**src/rtl/rf_wb_scheduler.sv**
```systemverilog
// rtl/rf_wb_scheduler.sv - register-file writeback scheduler: x1..x31 init sweep, then two-requester arbitration
module rf_wb_scheduler #(
  parameter logic [31:0] INIT_VALUE   = 32'h0000_0000,
  parameter int          STARVE_LIMIT = 4
) (
  input  logic        clk,
  input  logic        rst_n,
  input  logic        req0_valid,
  input  logic [4:0]  req0_rd,
  input  logic [31:0] req0_wd,
  output logic        req0_ready,
  input  logic        req1_valid,
  input  logic [4:0]  req1_rd,
  input  logic [31:0] req1_wd,
  output logic        req1_ready,
  output logic        rf_we,
  output logic [4:0]  rf_rd,
  output logic [31:0] rf_wd,
  output logic        init_done
);

  localparam logic [3:0] LIMIT = 4'(STARVE_LIMIT);

  typedef enum logic {INIT, RUN} state_t;

  state_t     state;
  logic [3:0] starve_cnt;
  logic       acc0;
  logic       acc1;

  // Each ready looks only at the opposing valid, so a requester never waits on itself.
  assign req0_ready = (state == RUN) && (!req1_valid || (starve_cnt < LIMIT));
  assign req1_ready = (state == RUN) && (!req0_valid || (starve_cnt == LIMIT));
  assign acc0       = req0_valid && req0_ready;
  assign acc1       = req1_valid && req1_ready;

  always_ff @(posedge clk or negedge rst_n) begin
    if (!rst_n) begin
      state      <= INIT;
      starve_cnt <= 4'd0;
      rf_we      <= 1'b0;
      rf_rd      <= 5'd0;
      rf_wd      <= 32'd0;
      init_done  <= 1'b0;
    end else begin
      case (state)
        INIT: begin
          // rf_rd doubles as the sweep index; it is 0 only before the first sweep edge.
          if (rf_we && (rf_rd == 5'd31)) begin
            rf_we     <= 1'b0;
            init_done <= 1'b1;
            state     <= RUN;
          end else begin
            rf_we <= 1'b1;
            rf_rd <= rf_rd + 5'd1;
            rf_wd <= INIT_VALUE;
          end
        end
        RUN: begin
          if (acc1) begin
            rf_we <= (req1_rd != 5'd0);
            rf_rd <= req1_rd;
            rf_wd <= req1_wd;
          end else if (acc0) begin
            rf_we <= (req0_rd != 5'd0);
            rf_rd <= req0_rd;
            rf_wd <= req0_wd;
          end else begin
            rf_we <= 1'b0;
          end

          if (!req1_valid || acc1) begin
            starve_cnt <= 4'd0;
          end else if (acc0 && (starve_cnt < LIMIT)) begin
            starve_cnt <= starve_cnt + 4'd1;
          end
        end
        default: state <= INIT;
      endcase
    end
  end

endmodule

```
**config.mk**
```make
export PLATFORM = asap7
export DESIGN_NAME = rf_wb_scheduler
export DESIGN_NICKNAME = d
export VERILOG_FILES = /design/src/rtl/rf_wb_scheduler.sv
export SDC_FILE = /design/constraint.sdc
export NUM_CORES = 1
export LEC_CHECK = 0
export ABC_CLOCK_PERIOD_IN_PS = 511
export BUFFER_PORTS_ARGS = -buffer_cell BUFx2_ASAP7_75t_R
export CAP_MARGIN = 20
export CORE_AREA = 1 1 10.2 10.4
export CORNER = BC
export CTS_CLUSTER_SIZE = 40
export DETAILED_ROUTE_END_ITERATION = 8
export DIE_AREA = 0 0 11.2 11.4
export GPL_TIMING_DRIVEN = 0
export PLACE_DENSITY = 0.72
export SYNTH_ARGS = -nofsm -noshare
export SYNTH_HDL_FRONTEND = slang
export SYNTH_SLANG_ARGS = --single-unit
```
**constraint.sdc**
```tcl
# times in ps, capacitances in fF
create_clock -name clk -period 511 [get_ports clk]
set_input_delay 25.55 -clock clk [delete_from_list [all_inputs] [get_ports clk]]
set_output_delay 25.55 -clock clk [all_outputs]
set_load 5 [all_outputs]
```
* After elaboration in Yosys (flattened, before gate mapping)
Cells that the tools add are included.
** Operators by class
- $add $sub $neg :: 2
- Order comparisons :: 1
- Equal/unequal tests :: 4
- Muxes and demuxes :: 16
- Bitwise operators :: 1
- Reductions and logical operators :: 17
** Operators by type and width (number)
- 32-bit two-way mux :: 3
- 32-bit one-hot mux with 2 select lines :: 1
- 5-bit two-way mux :: 3
- 5-bit one-hot mux with 2 select lines :: 1
- 5-bit nonzero test :: 2
- 4-bit two-way mux :: 2
- 1-bit logical AND :: 6
- 2-bit AND reduction :: 3
- 5-bit by 1-bit adder with 5-bit output, second input constant :: 1
- 5-bit equality test, second input constant :: 1
- 1-bit two-way mux :: 5
- 4-bit by 1-bit adder with 4-bit output, second input constant :: 1
- 4-bit by 3-bit equality test with 1-bit output, second input constant :: 1
- 4-bit by 3-bit < comparator with 1-bit output, second input constant :: 1
- 1-bit logical OR :: 3
- 3-bit by 1-bit != test with 1-bit output, second input constant :: 1
- 1-bit zero test :: 2
- 2-bit != test, second input constant :: 1
- 1-bit one-hot mux with 2 select lines :: 1
- 2-bit nonzero test :: 1
- 1-bit inverter :: 1
** Word-level totals
- Flip-flop bits (word level) :: 44
- Input bits :: 78
- Output and inout bits :: 41
- Logic and storage cells :: 47

* Depth between registers and ports, before layout
Gate-level depths: netlist (run 1).
- Depth in word-level cells :: 7
- Gate-level depth with buffers :: 7
- Depth with buffers taken out :: 5

* Least setup slack after synthesis (run 1)
No wires, ideal clock.
- Kind :: reg2reg
- Start :: register rf_rd[1]
- End :: register rf_wd[0]
- Library setup time :: 14.7 ps
- Arrival time :: 174.8 ps
- Data required time :: 496.3 ps
- Path slack :: 321.5 ps
- Cell stages (with the launch flop) :: 7
- Buffers on the path :: 2
- Period minus slack after synthesis :: 189.5 ps
- Cell sequence :: DFFASRHQNx1 > OR4x1 > OA21x2 > AOI21x1 > BUFx3 > BUFx3 > AO21x2
** On the way
- Longest elaborated chain between the ends :: 4
** Ends and longest elaborated chain
- start, declared :: line 17 : output logic [4:0] rf_rd,
- start signal, assigned :: line 55 : rf_rd <= rf_rd + 5'd1;
- start signal, assigned :: line 62 : rf_rd <= req1_rd;
- start signal, assigned :: line 66 : rf_rd <= req0_rd;
- 5-bit equality test :: line 49 : if (rf_we && (rf_rd == 5'd31)) begin
- 1-bit logical AND :: line 49
- 2-bit != test (no line)
- 2-bit AND reduction (no line)
- end signal, assigned :: line 63 : rf_wd <= req1_wd;
- end signal, assigned :: line 67 : rf_wd <= req0_wd;
- end, declared :: line 18 : output logic [31:0] rf_wd,
No other way between the ends.
A chain may end at the register's enable or synchronous reset.

* Final worst setup path (run 1)
- Start :: register rf_rd[1]
- End :: register rf_wd[26]
The elaborated chain is that of the path after synthesis.

==> summary.md, run 1 <==
| Metric | Value |
|---|---|
| GRT Util Overall | `0.0806` |
| Post-layout util | `0.572` |
| Setup WS pre-CTS | `306 ps` |
| Clock Skew | `4.20 ps` |
| Crit path time final | `~210 ps` |
| Clock sink count | `44` |
| Slew margin rel. | `0.515` |
| Type of the worst setup path | `flip-flop to flip-flop` |
| Vias in the first global route | `2905` |
| Post-cts gate resize count | `0` |
| Total power | `0.304 mW` |
| Critical path capture point type | `flip-flop` |
| Final setup vio count | `0` |
| Final cell count without fillers | `475` |
| Post-synthesis sequential area ratio | `0.480` |
| Syn Inst Count | `238` |
| Post-Route WL | `853 um` |
| Distinct cells, synth | `30` |
| PnR worst setup slack | `300 ps` |
| Clock Latency Late Sink | `41 ps` |
| CP Cell Sequence | `OR4x1, OA21x2, AOI21x1, BUFx3, BUFx3, AO21x2` |
| Layout area overhead | `37.9%` |
| Placed Cells | `467` |
| # diodes | `0` |
| CP Data Required Time | `539 ps` |
| First drt pass iteration count | `5` |
| H-tree lvl count | `2` |
| DRT iter0 DRCs | `roughly 110` |
| Max-cap viol count | `0` |
| # fillers | `approximately 500` |
| Fraction of layout cells with a size suffix above 1 | `0.509` |
| Die ar. | `128 um^2` |
| Vias | `2995` |
| Hold buffer count at cts | `0` |
| Leakage Power | `between 20 and 25 nW` |
| Post-DP HPWL | `roughly 670 um` |
| Mean number of vias per cell | `6.31` |
| YS warnings | `1` |
| Final max-slew violation count | `0` |
| CTS tree | `done` |
| Port Buffer Count | `between 100 and 150` |
| Setup Buffers After CTS | `0` |
| Syn_area_per_cell | `approximately 0.15 um^2` |
| GP Congestion | `0.544` |
| Tcrit/Tclk final | `0.414` |
| Synthesis-stage register bit count | `44` |
| Die Y | `11.4 um` |
| Post-layout instance area | `between 40 and 50 um^2` |
| Root Buffer | `BUFx2` |
| DRT antenna net count | `0` |
| RSZ-0062 raised after global routing | `no` |
| Slowest stage delay, CP | `60 ps` |
| CTS Buffer Depth | `2` |
| Pin count of the biggest net entering global routing | `45` |
| Cell Area, Synth | `34.8 um^2` |
| Most Frequent Cell on Critical Path | `BUFx3` |
| TritonCTS Buffers | `5` |
| X dimension of the die | `11.2 um` |
| Achievable frequency | `4730 MHz` |
| P per Cell Area | `6350 nW/um^2` |
| Run status | `complete, but fails checks` |
| Final TNS setup | `0 ps` |
| CORE AREA | `83.8 um^2` |
| First-pass GRT wire length | `around 1300 um` |
| Row cnt | `34` |
| Failing checks | `negative hold slack` |
| Post-place instance area | `47.2 um^2` |
| Startpoint Class | `flip-flop` |
| Nets | `484` |
| Max VDD drop | `1520 uV` |
| Drt drc | `0` |
| Crit-path max FO | `10` |
| Starting Density | `0.415` |
| Drt wl/cell | `1.80 um` |
| Crit path DAT | `239 ps` |
| Worst Hold Margin | `-0.245 ps` |
| I/O pin count | `~120` |
| Gr ovfl total | `0` |
| Least-Margin Pin Slew | `155 ps` |
| Hold Path Class | `primary input to asynchronous set/reset pin` |
| Clock-pin transition on the worst setup and hold timing paths | `29 ps` |
| CP max stage cell | `DFFASRHQNx1` |
| Fin. Hold Viols | `1` |
power by group:
part | internal (mW) | total [mW] | switching, mW
Sequential | 0.117 | 0.125 | 0.00780
Combinational | 0.0534 | 0.111 | 0.0574
Clock | 0.0259 | 0.0680 | 0.0421
Total | 0.197 | 0.304 | 0.107
Yosys cell counts:
cell | n | share of area
OR2x2 | 1 | 0.0025
AOI21x1 | 3 | 0.010
BUFx2 | 10 | 0.021
OA21x2 | 11 | 0.032
BUFx3 | 4 | 0.010
AO21x1 | 6 | 0.015
OA31x2 | 2 | 0.013
AO32x1 | 33 | 0.11
AND2x2 | 4 | 0.010
AND3x1 | 5 | 0.013
XOR2x2 | 1 | 0.0046
AO21x2 | 31 | 0.091
NOR2x1 | 2 | 0.0050
AND3x4 | 1 | 0.0059
TIEHIx1 | 1 | 0.0013
OR3x1 | 2 | 0.0050
INVx1 | 46 | 0.058
OR3x4 | 1 | 0.0038
AND2x4 | 1 | 0.0042
AND4x1 | 2 | 0.0059
OR4x1 | 2 | 0.0059
AO31x2 | 1 | 0.0067
BUFx6f | 4 | 0.017
AO221x2 | 4 | 0.018
XNOR2x2 | 2 | 0.0092
DFFASRHQNx1 | 44 | 0.48
OA211x2 | 3 | 0.010
AO22x1 | 1 | 0.0038
NAND2x1 | 7 | 0.018
OR5x1 | 3 | 0.010
state kept, by name, indices dropped and copies added (netlist names):
signal	flops
starve_cnt	4
state	1
rf_we	1
rf_rd	5
rf_wd	32
init_done	1
placed cells by master (no fill, tap or decap), types with 5 or more instances in the layout:
master	synthesis	final
TIEHIx1	1	44
AO21x1	6	6
AO32x1	33	33
AO21x2	31	31
INVx1	46	46
OA21x2	11	11
BUFx2	10	134
DFFASRHQNx1	44	44
AND3x1	5	5
NAND2x1	7	7
final timing paths:
kind / startpoint / endpoint / slack, ps / cells after the start
worst max register to register: rf_rd[1] / rf_wd[26] / 300 / 6
max in group asynchronous: rst_n / rf_wd[4] / 470 / 1
worst max-delay path: rf_rd[1] / rf_wd[26] / 300 / 6
worst min register to register: init_done / init_done / 39 / 1
worst min-delay path: rst_n / starve_cnt[0] / -0.2 / 1
min in group clk: req0_wd[11] / rf_wd[11] / 6 / 3
worst max-delay path, delay by kind of cell, from the launching register on:
family                 cells  cell delay (ps)
AOI/OAI and AO/OA          3               56
and+or+nand+nor            1               37
DFF                        1               60
buffers and inverters      2               43
final cells by class:
type	count	area [um^2]	area share
flip-flops and latches	44	16.7	0.348
tie cells	44	1.92	0.0402
clock inverters	1	0.0875	0.00183
inverters	46	2.01	0.0420
clock buffers	7	0.612	0.0128
repair buffers	118	8.60	0.179
well taps	68	1.98	0.0414
multi-input cells	129	14.4	0.300
plain buffers	18	1.66	0.0347
metal layers:
| metal | wire (um) | vias to the layer above | GRT usage |
|---|---|---|---|
| M1 | - | 1142 | - |
| M2 | 302 | 1568 | 0.172 |
| M3 | 384 | 215 | 0.152 |
| M4 | 105 | 70 | 0.0378 |
| M5 | 60 | 0 | 0.0366 |
| M6 | 0 | 0 | 0 |
| M7 | 0 | - | 0 |
logic make-up (layout without fill, tap and decap cells):
| group | after synthesis | count (layout) | synth area share |
|---|---|---|---|
| AO/OA/AOI/OAI | 95 | 95 | 0.311 |
| XOR/XNOR | 3 | 3 | 0.0138 |
| buffers and inverters | 64 | 190 | 0.106 |
| flip-flops | 44 | 44 | 0.480 |
| other | 1 | 44 | 0.00126 |
| AND/OR/NAND/NOR | 31 | 31 | 0.0885 |
No activity file was read; power rests on OpenSTA's default activity.
==> inputs of run 2 (changes only) <==
==> config.mk (replaced) <==
export PLATFORM = asap7
export DESIGN_NAME = rf_wb_scheduler
export DESIGN_NICKNAME = d
export VERILOG_FILES = /design/src/rtl/rf_wb_scheduler.sv
export SDC_FILE = /design/constraint.sdc
export NUM_CORES = 1
export LEC_CHECK = 0
export ABC_AREA = 1
export ABC_CLOCK_PERIOD_IN_PS = 205
export BUFFER_PORTS_ARGS = -buffer_cell BUFx2_ASAP7_75t_R
export CAP_MARGIN = 20
export CORE_AREA = 1 1 11.5 11.7
export CORNER = BC
export CTS_CLUSTER_SIZE = 40
export DETAILED_ROUTE_END_ITERATION = 8
export DIE_AREA = 0 0 12.5 12.7
export GPL_TIMING_DRIVEN = 0
export PLACE_DENSITY = 0.69
export SYNTH_ARGS = -nofsm -noshare
export SYNTH_HDL_FRONTEND = slang
export SYNTH_SLANG_ARGS = --single-unit
==> constraint.sdc (replaced) <==
# times in ps, capacitances in fF
create_clock -name clk -period 205 [get_ports clk]
set_input_delay 10.25 -clock clk [delete_from_list [all_inputs] [get_ports clk]]
set_output_delay 10.25 -clock clk [all_outputs]
set_load 5 [all_outputs]
==> summary.md, run 2 <==
| Metric | Value |
|---|---|
| Slew margin rel. | `0.505 (was 0.515)` |
| H-tree lvl count | `2 (unchanged)` |
| Max-cap viol count | `0 (unchanged)` |
| Type of the worst setup path | `flip-flop to flip-flop (unchanged)` |
| GRT Util Overall | `0.0833 (was 0.0806)` |
| Die ar. | `159 um^2 (was 128 um^2)` |
| First drt pass iteration count | `3 (was 5)` |
| Compound-Gate Fraction of Synth Area | `0.177 (was 0.311)` |
| X dimension of the die | `12.5 um (was 11.2 um)` |
| Worst Hold Margin | `2.06 ps (was -0.245 ps)` |
| Synthesis-stage register bit count | `44 (unchanged)` |
| Clock Skew | `4.41 ps (was 4.20 ps)` |
| Syn_area_per_cell | `0.126 um^2 (was 0.146 um^2)` |
| DRT antenna net count | `0 (unchanged)` |
| GP Congestion | `0.536 (was 0.544)` |
| Simple-Gate Fraction of Synth Area | `0.356 (was 0.0885)` |
| P per Cell Area | `14700 nW/um^2 (was 6350 nW/um^2)` |
| # diodes | `0 (unchanged)` |
| Gr ovfl total | `0 (unchanged)` |
| Largest family of logic cells by synthesized area | `simple AND/OR/NAND/NOR gates (was compound AO/OA/AOI/OAI gates)` |
| Leakage Power | `38.2 nW (was 21.9 nW)` |
| Max VDD drop | `7110 uV (was 1520 uV)` |
| DRT iter0 DRCs | `95 (was 109)` |
| Clock sink count | `44 (unchanged)` |
| Most frequent cell after synthesis | `NAND2x1 (was INVx1)` |
| Commonest non-fill, non-tap cell in the layout | `BUFx2 (unchanged)` |
| I/O pin count | `119 (unchanged)` |
| Vias | `4008 (was 2995)` |
| Largest registers | `rf_wd (32), rf_rd (5), starve_cnt (4) (unchanged)` |
| Crit path time final | `205 ps (was 211 ps)` |
| Tcrit/Tclk final | `1.00 (was 0.414)` |
| XOR/XNOR share of the synthesized area | `0 (was 0.0138)` |
| Max reg flops | `32 (unchanged)` |
| Syn Inst Count | `355 (was 238)` |
| Fin. Hold Viols | `0 (was 1)` |
| Cell Area, Synth | `44.7 um^2 (was 34.8 um^2)` |
| Crit-path max FO | `10 (unchanged)` |
| Most Frequent Cell on Critical Path | `BUFx3 (unchanged)` |
| Final max-slew violation count | `0 (unchanged)` |
| Placed Cells | `594 (was 467)` |
| Post-DP HPWL | `807 um (was 671 um)` |
| Ys async rst share | `1.00 (unchanged)` |
| Post-synth top area cell | `DFFASRHQNx1 (unchanged)` |
| Fraction of layout cells with a size suffix above 1 | `0.477 (was 0.509)` |
| Port Buffer Count | `118 (unchanged)` |
| Largest cells by area after synthesis | `DFFASRHQNx1, NAND2x1, OAI21x1 (was DFFASRHQNx1, AO32x1, AO21x2)` |
| Post-synthesis sequential area ratio | `0.373 (was 0.480)` |
| CP Data Required Time | `233 ps (was 539 ps)` |
| Clock-pin transition on the worst setup and hold timing paths | `29 ps (about the same)` |
| Die Y | `12.7 um (was 11.4 um)` |
| Row cnt | `39 (was 34)` |
| Vias in the first global route | `3945 (was 2905)` |
| Root Buffer | `BUFx2 (unchanged)` |
| Crit path buf inv count | `4 (was 2)` |
| Most flops, register | `rf_wd (unchanged)` |
| CP max stage cell | `DFFASRHQNx1 (unchanged)` |
| YS warnings | `1 (unchanged)` |
| Starting Density | `0.407 (was 0.415)` |
| Most frequent cells in the layout | `BUFx2, NAND2x1, OAI21x1 (was BUFx2, INVx1, DFFASRHQNx1, TIEHIx1, AO32x1)` |
| Nets | `714 (was 484)` |
| Startpoint Class | `flip-flop (unchanged)` |
| Least-Margin Pin Slew | `159 ps (was 155 ps)` |
| Clock Latency Late Sink | `41 ps (about the same)` |
| Slowest stage delay, CP | `53 ps (was 60 ps)` |
| Hold Path Class | `primary input to asynchronous set/reset pin (unchanged)` |
| RSZ-0062 raised after global routing | `yes (was no)` |
| TritonCTS Buffers | `5 (unchanged)` |
| Post-Route WL | `1120 um (was 853 um)` |
| Synth Flop Type | `DFFASRHQNx1 (unchanged)` |
| Pin count of the biggest net entering global routing | `45 (unchanged)` |
| Achievable frequency | `4880 MHz (was 4730 MHz)` |
| Run status | `finished clean (was complete, but fails checks)` |
| Critical path capture point type | `flip-flop (unchanged)` |
| Final setup vio count | `0 (unchanged)` |
| Mean number of vias per cell | `5.61 (was 6.31)` |
| Distinct cells, synth | `22 (was 30)` |
| CORE AREA | `110 um^2 (was 83.8 um^2)` |
| Yosys top cell area share | `0.373 (was 0.480)` |
| Final cell count without fillers | `715 (was 475)` |
| CTS tree | `done (unchanged)` |
| First-pass GRT wire length | `1730 um (was 1340 um)` |
| CTS Buffer Depth | `2 (unchanged)` |
| Crit path DAT | `233 ps (was 239 ps)` |
| Cell family with most CP delay | `buffers and inverters (was flip-flops)` |
| Adder-Cell Fraction of Synth Area | `0 (unchanged)` |
| CP Cell Sequence | `BUFx3, AOI21x1, BUFx3, OAI21x1, AOI21x1, NOR2x2, BUFx3, BUFx12f, OAI21x1, NAND2x1 (was OR4x1, OA21x2, AOI21x1, BUFx3, BUFx3, AO21x2)` |
| Drt wl/cell | `1.57 um (was 1.80 um)` |
| Drt drc | `0 (unchanged)` |
| Layout area overhead | `51.5% (was 37.9%)` |
| Synth top cells by count | `NAND2x1, OAI21x1, INVx1 (was INVx1, DFFASRHQNx1, AO32x1)` |
==> run 2: cell count changes in the layout (fill, tap and decap cells not counted), moves of 27 or more <==
| cell | delta |
|---|---|
| NAND2x1 | +70 |
| BUFx2 | +75 |
| AND3x1 | +27 |
| AO32x1 | -33 |
| OAI21x1 | +50 |
| AO21x2 | -31 |
| BUFx3 | +29 |
| AND2x2 | +34 |
==> run 2: worst register-to-register path: stages (launching register included) <==
cell and delay, ps:
DFFASRHQNx1 53, BUFx3 19, AOI21x1 9, BUFx3 15, OAI21x1 10, AOI21x1 13
NOR2x2 18, BUFx3 19, BUFx12f 15, OAI21x1 14, NAND2x1 9
==> run 2: where the power goes <==
group          switching, mW  internal [mW]
Sequential            0.0177          0.304
Clock                  0.104          0.121
Combinational          0.251          0.198
==> run 2: kinds of logic (layout without fill, tap and decap cells) <==
group | count (synthesis) | in the layout
other | 1 | 44
AO/OA/AOI/OAI | 69 | 69
flip-flops | 44 | 44
buffers and inverters | 68 | 307
AND/OR/NAND/NOR | 173 | 173
==> run 2: layer usage <==
layer / routed length [um] / vias up / track usage
M1: - / 1628 / -
M2: 399 / 2067 / 0.169
M3: 548 / 240 / 0.177
M4: 117 / 71 / 0.0318
M5: 56 / 2 / 0.0286
M6: 0 / 0 / 0
M7: 0 / - / 0
==> run 2: path summary, 6_finish.rpt <==
| check | start | endpoint | slack, ps | depth (start not counted) |
|---|---|---|---|---|
| min in group clk | req0_wd[19] | rf_wd[19] | 2 | 5 |
| worst min-delay path | rst_n | rf_wd[6] | 2 | 2 |
| worst max register to register | starve_cnt[3] | rf_wd[18] | 0.02 | 10 |
| max in group asynchronous | rst_n | init_done | 164 | 2 |
| worst max-delay path | starve_cnt[3] | rf_wd[18] | 0.02 | 10 |
| worst min register to register | init_done | init_done | 38 | 1 |
==> run 2: area by class of cell <==
cell class | count | area (um^2)
fillers | 604 | 42.1
multi-input cells | 242 | 23.9
repair buffers | 231 | 17.5
flip-flops and latches | 44 | 16.7
inverters | 51 | 2.27
well taps | 78 | 2.27
plain buffers | 17 | 2.19
tie cells | 44 | 1.92
clock buffers | 8 | 1.01
==> run 2: repair_timing <==
action                                  4_1_cts  5_1_grt
resized for setup                             8        7
endpoints found under the setup margin       38       36
gates cloned                                  0        2
setup buffers                                12       18
hold buffers                                 74        7
pin swaps                                     5        5
endpoints found under the hold margin        81        6
==> run 2: stage by stage <==
stage | setup slack [ps] | total power [mW] | setup TNS, ps | util | area, um^2
2_1_floorplan | -5.39 | 0.607 | -161 | - | 46.6
3_3_place_gp | -27.7 | 0.709 | -881 | 0.524 | 57.5
3_5_place_dp | -30.9 | 0.712 | -982 | 0.524 | 57.5
4_1_cts | -1.30 | 0.984 | -1.30 | 0.594 | 65.1
5_1_grt | -6.39 | 1.03 | -114 | 0.616 | 67.7
6_report | 0.0164 | 0.996 | 0 | 0.616 | 67.7
==> inputs of run 3 (changes only) <==
--- a/config.mk
+++ b/config.mk
@@ -11,6 +11,7 @@
 export CAP_MARGIN = 20
 export CORE_AREA = 1 1 11.5 11.7
 export CORNER = BC
+export CTS_BUF_LIST = BUFx16f_ASAP7_75t_R
 export CTS_CLUSTER_SIZE = 40
 export DETAILED_ROUTE_END_ITERATION = 8
 export DIE_AREA = 0 0 12.5 12.7
==> constraint.sdc (replaced) <==
# times in ps, capacitances in fF
create_clock -name clk -period 205 [get_ports clk]
set_input_delay 20.5 -clock clk [delete_from_list [all_inputs] [get_ports clk]]
set_output_delay 20.5 -clock clk [all_outputs]
set_load 5 [all_outputs]
==> summary.md, run 3 (same netlist as run 2, synthesis figures left out) <==
| Metric | Value |
|---|---|
| Least-Margin Pin Slew | `160 ps (was 159 ps)` |
| Clock Latency Late Sink | `32 ps (was 41 ps)` |
| Clock-pin transition on the worst setup and hold timing paths | `10 ps (was 29 ps)` |
| Drt wl/cell | `1.64 um (was 1.57 um)` |
| Worst Hold Margin | `10.5 ps (was 2.06 ps)` |
| P per Cell Area | `17800 nW/um^2 (was 14700 nW/um^2)` |
| Fraction of layout cells with a size suffix above 1 | `0.386 (was 0.477)` |
| Achievable frequency | `4970 MHz (was 4880 MHz)` |
| Most Frequent Cell on Critical Path | `NAND2x1 (was BUFx3)` |
| Crit path DAT | `218 ps (was 233 ps)` |
| CP Data Required Time | `222 ps (was 233 ps)` |
| Commonest non-fill, non-tap cell in the layout | `BUFx2 (unchanged)` |
| CP startpoint | `starve_cnt[3] (unchanged)` |
| Post-layout instance area | `61.1 um^2 (was 67.7 um^2)` |
| # fillers | `642 (was 604)` |
| Vias in the first global route | `3625 (was 3945)` |
| H-tree lvl count | `2 (unchanged)` |
| Hold Path Class | `primary input to asynchronous set/reset pin (unchanged)` |
| Pin count of the biggest net entering global routing | `45 (unchanged)` |
| Starting Density | `0.407 (unchanged)` |
| Vias | `3602 (was 4008)` |
| Clock Skew | `2.67 ps (was 4.41 ps)` |
| Crit-path max FO | `10 (unchanged)` |
| RR Startpoint | `starve_cnt[3] (unchanged)` |
| Crit path time final | `201 ps (was 205 ps)` |
| Mean number of vias per cell | `5.81 (was 5.61)` |
| Most frequent cells in the layout | `BUFx2, NAND2x1, OAI21x1 (unchanged)` |
| Final max-slew violation count | `0 (unchanged)` |
| Total power | `1.09 mW (was 0.996 mW)` |
| Placed Cells | `594 (unchanged)` |
| Type of the worst setup path | `flip-flop to flip-flop (unchanged)` |
| Slew margin rel. | `0.501 (was 0.505)` |
| Clock sink count | `44 (unchanged)` |
| TritonCTS Buffers | `5 (unchanged)` |
| RSZ-0062 raised after global routing | `yes (unchanged)` |
| Largest registers | `rf_wd (32), rf_rd (5), starve_cnt (4) (unchanged)` |
| Port Buffer Count | `118 (unchanged)` |
| Leakage Power | `34.1 nW (was 38.2 nW)` |
| Run status | `finished clean (unchanged)` |
| Slowest stage delay, CP | `48 ps (was 53 ps)` |
| Layout area overhead | `36.9% (was 51.5%)` |
| Drt drc | `0 (unchanged)` |
| Die ar. | `159 um^2 (unchanged)` |
| Max reg flops | `32 (unchanged)` |
| Post-DP HPWL | `807 um (unchanged)` |
| Die Y | `12.7 um (unchanged)` |
| DRT iter0 DRCs | `90 (was 95)` |
| Post-place instance area | `57.5 um^2 (unchanged)` |
| Max-cap viol count | `0 (unchanged)` |
| Max VDD drop | `6270 uV (was 7110 uV)` |
| CP max stage cell | `DFFASRHQNx1 (unchanged)` |
| X dimension of the die | `12.5 um (unchanged)` |
| Final cell count without fillers | `620 (was 715)` |
| GP Congestion | `0.536 (unchanged)` |
| CTS Buffer Depth | `2 (unchanged)` |
| Tcrit/Tclk final | `0.982 (was 1.00)` |
| CORE AREA | `110 um^2 (unchanged)` |
| CTS tree | `done (unchanged)` |
| Row cnt | `39 (unchanged)` |
| I/O pin count | `119 (unchanged)` |
| Post-Route WL | `1020 um (was 1120 um)` |
| Startpoint Class | `flip-flop (unchanged)` |
| GRT Util Overall | `0.0786 (was 0.0833)` |
| First-pass GRT wire length | `1630 um (was 1730 um)` |
| FF-to-FF path depth | `9 (was 10)` |
| Post-layout util | `0.557 (was 0.616)` |
| Most flops, register | `rf_wd (unchanged)` |
| Reg2reg setup slack | `4 ps (was 0.02 ps)` |
| First drt pass iteration count | `4 (was 3)` |
| CP Cell Sequence | `BUFx3, NAND2x1, OAI21x1, AOI21x1, NAND2x1, NAND2x2, BUFx6f, NAND2x1, NAND2x1 (was BUFx3, AOI21x1, BUFx3, OAI21x1, AOI21x1, NOR2x2, BUFx3, BUFx12f, OAI21x1, NAND2x1)` |
| Gr ovfl total | `0 (unchanged)` |
| Root Buffer | `BUFx16f (was BUFx2)` |
| Fin. Hold Viols | `0 (unchanged)` |
| Critical path capture point type | `flip-flop (unchanged)` |
| DRT antenna net count | `0 (unchanged)` |
| Final setup vio count | `0 (unchanged)` |
| Crit Reg-Reg Endpoint | `rf_wd[1] (was rf_wd[18])` |
| Nets | `619 (was 714)` |
| # diodes | `0 (unchanged)` |
[run 3: cell types whose count changed in the layout (fill, tap and decap cells not counted), sizes merged]
cell,previous run,this run
BUF,256,158
INV,51,54
[run 3: layer usage]
layer / wire length [um] / track usage / share of wire / vias up
M1: - / - / - / 1438
M2: 372 / 0.163 / 0.37 / 1879
M3: 478 / 0.160 / 0.47 / 217
M4: 116 / 0.0341 / 0.11 / 68
M5: 51 / 0.0278 / 0.050 / 0
M6: 0 / 0 / 0 / 0
M7: 0 / 0 / 0 / -
[run 3: layout make-up]
| class | count | area, um^2 | area share |
|---|---|---|---|
| Buffer | 17 | 2.16 | 0.0353 |
| Multi-Input combinational cell | 242 | 23.9 | 0.390 |
| Clock inverter | 3 | 0.175 | 0.00286 |
| Inverter | 51 | 2.27 | 0.0372 |
| Clock buffer | 5 | 1.60 | 0.0262 |
| Sequential cell | 44 | 16.7 | 0.273 |
| Tie cell | 44 | 1.92 | 0.0315 |
| Tap cell | 78 | 2.27 | 0.0372 |
| Timing Repair Buffer | 136 | 10.2 | 0.167 |
[run 3: report_power, final]
group          total [mW]  leakage (nW)  internal, mW  switching (mW)
registers           0.325          5.07         0.308          0.0177
logic               0.408          27.3         0.168           0.241
clock network       0.355          1.73         0.226           0.128
[run 3: critical path, delay by kind of cell (launching register included)]
family | cells | cell delay [ps]
AO/OA/AOI/OAI | 2 | 31
buffers and inverters | 2 | 41
flip-flops | 1 | 48
AND/OR/NAND/NOR | 5 | 63
[run 3: worst max path at each step]
stage	end	slack [ps]	cells after the start
after global placement	rf_wd[6]	-28	8
after floorplan	rf_wd[11]	-5	8
final	rf_wd[1]	4	9
after global routing	rf_wd[1]	-4	9
after detailed placement	rf_wd[5]	-31	8
after CTS	rf_wd[23]	-0.4	9
[run 3: repair_timing]
action	4_1_cts	5_1_grt
hold buffers	0	0
setup buffers	12	6
resized for setup	5	6
pin swaps	4	6
endpoints found under the setup margin	38	32
[run 3: stage by stage]
stage / setup TNS, ps / setup WS [ps]
global placement: -881 / -27.7
detailed placement: -982 / -30.9
floorplan: -161 / -5.39
CTS: -0.818 / -0.390
finish: 0 / 3.73
global route: -48.4 / -3.67
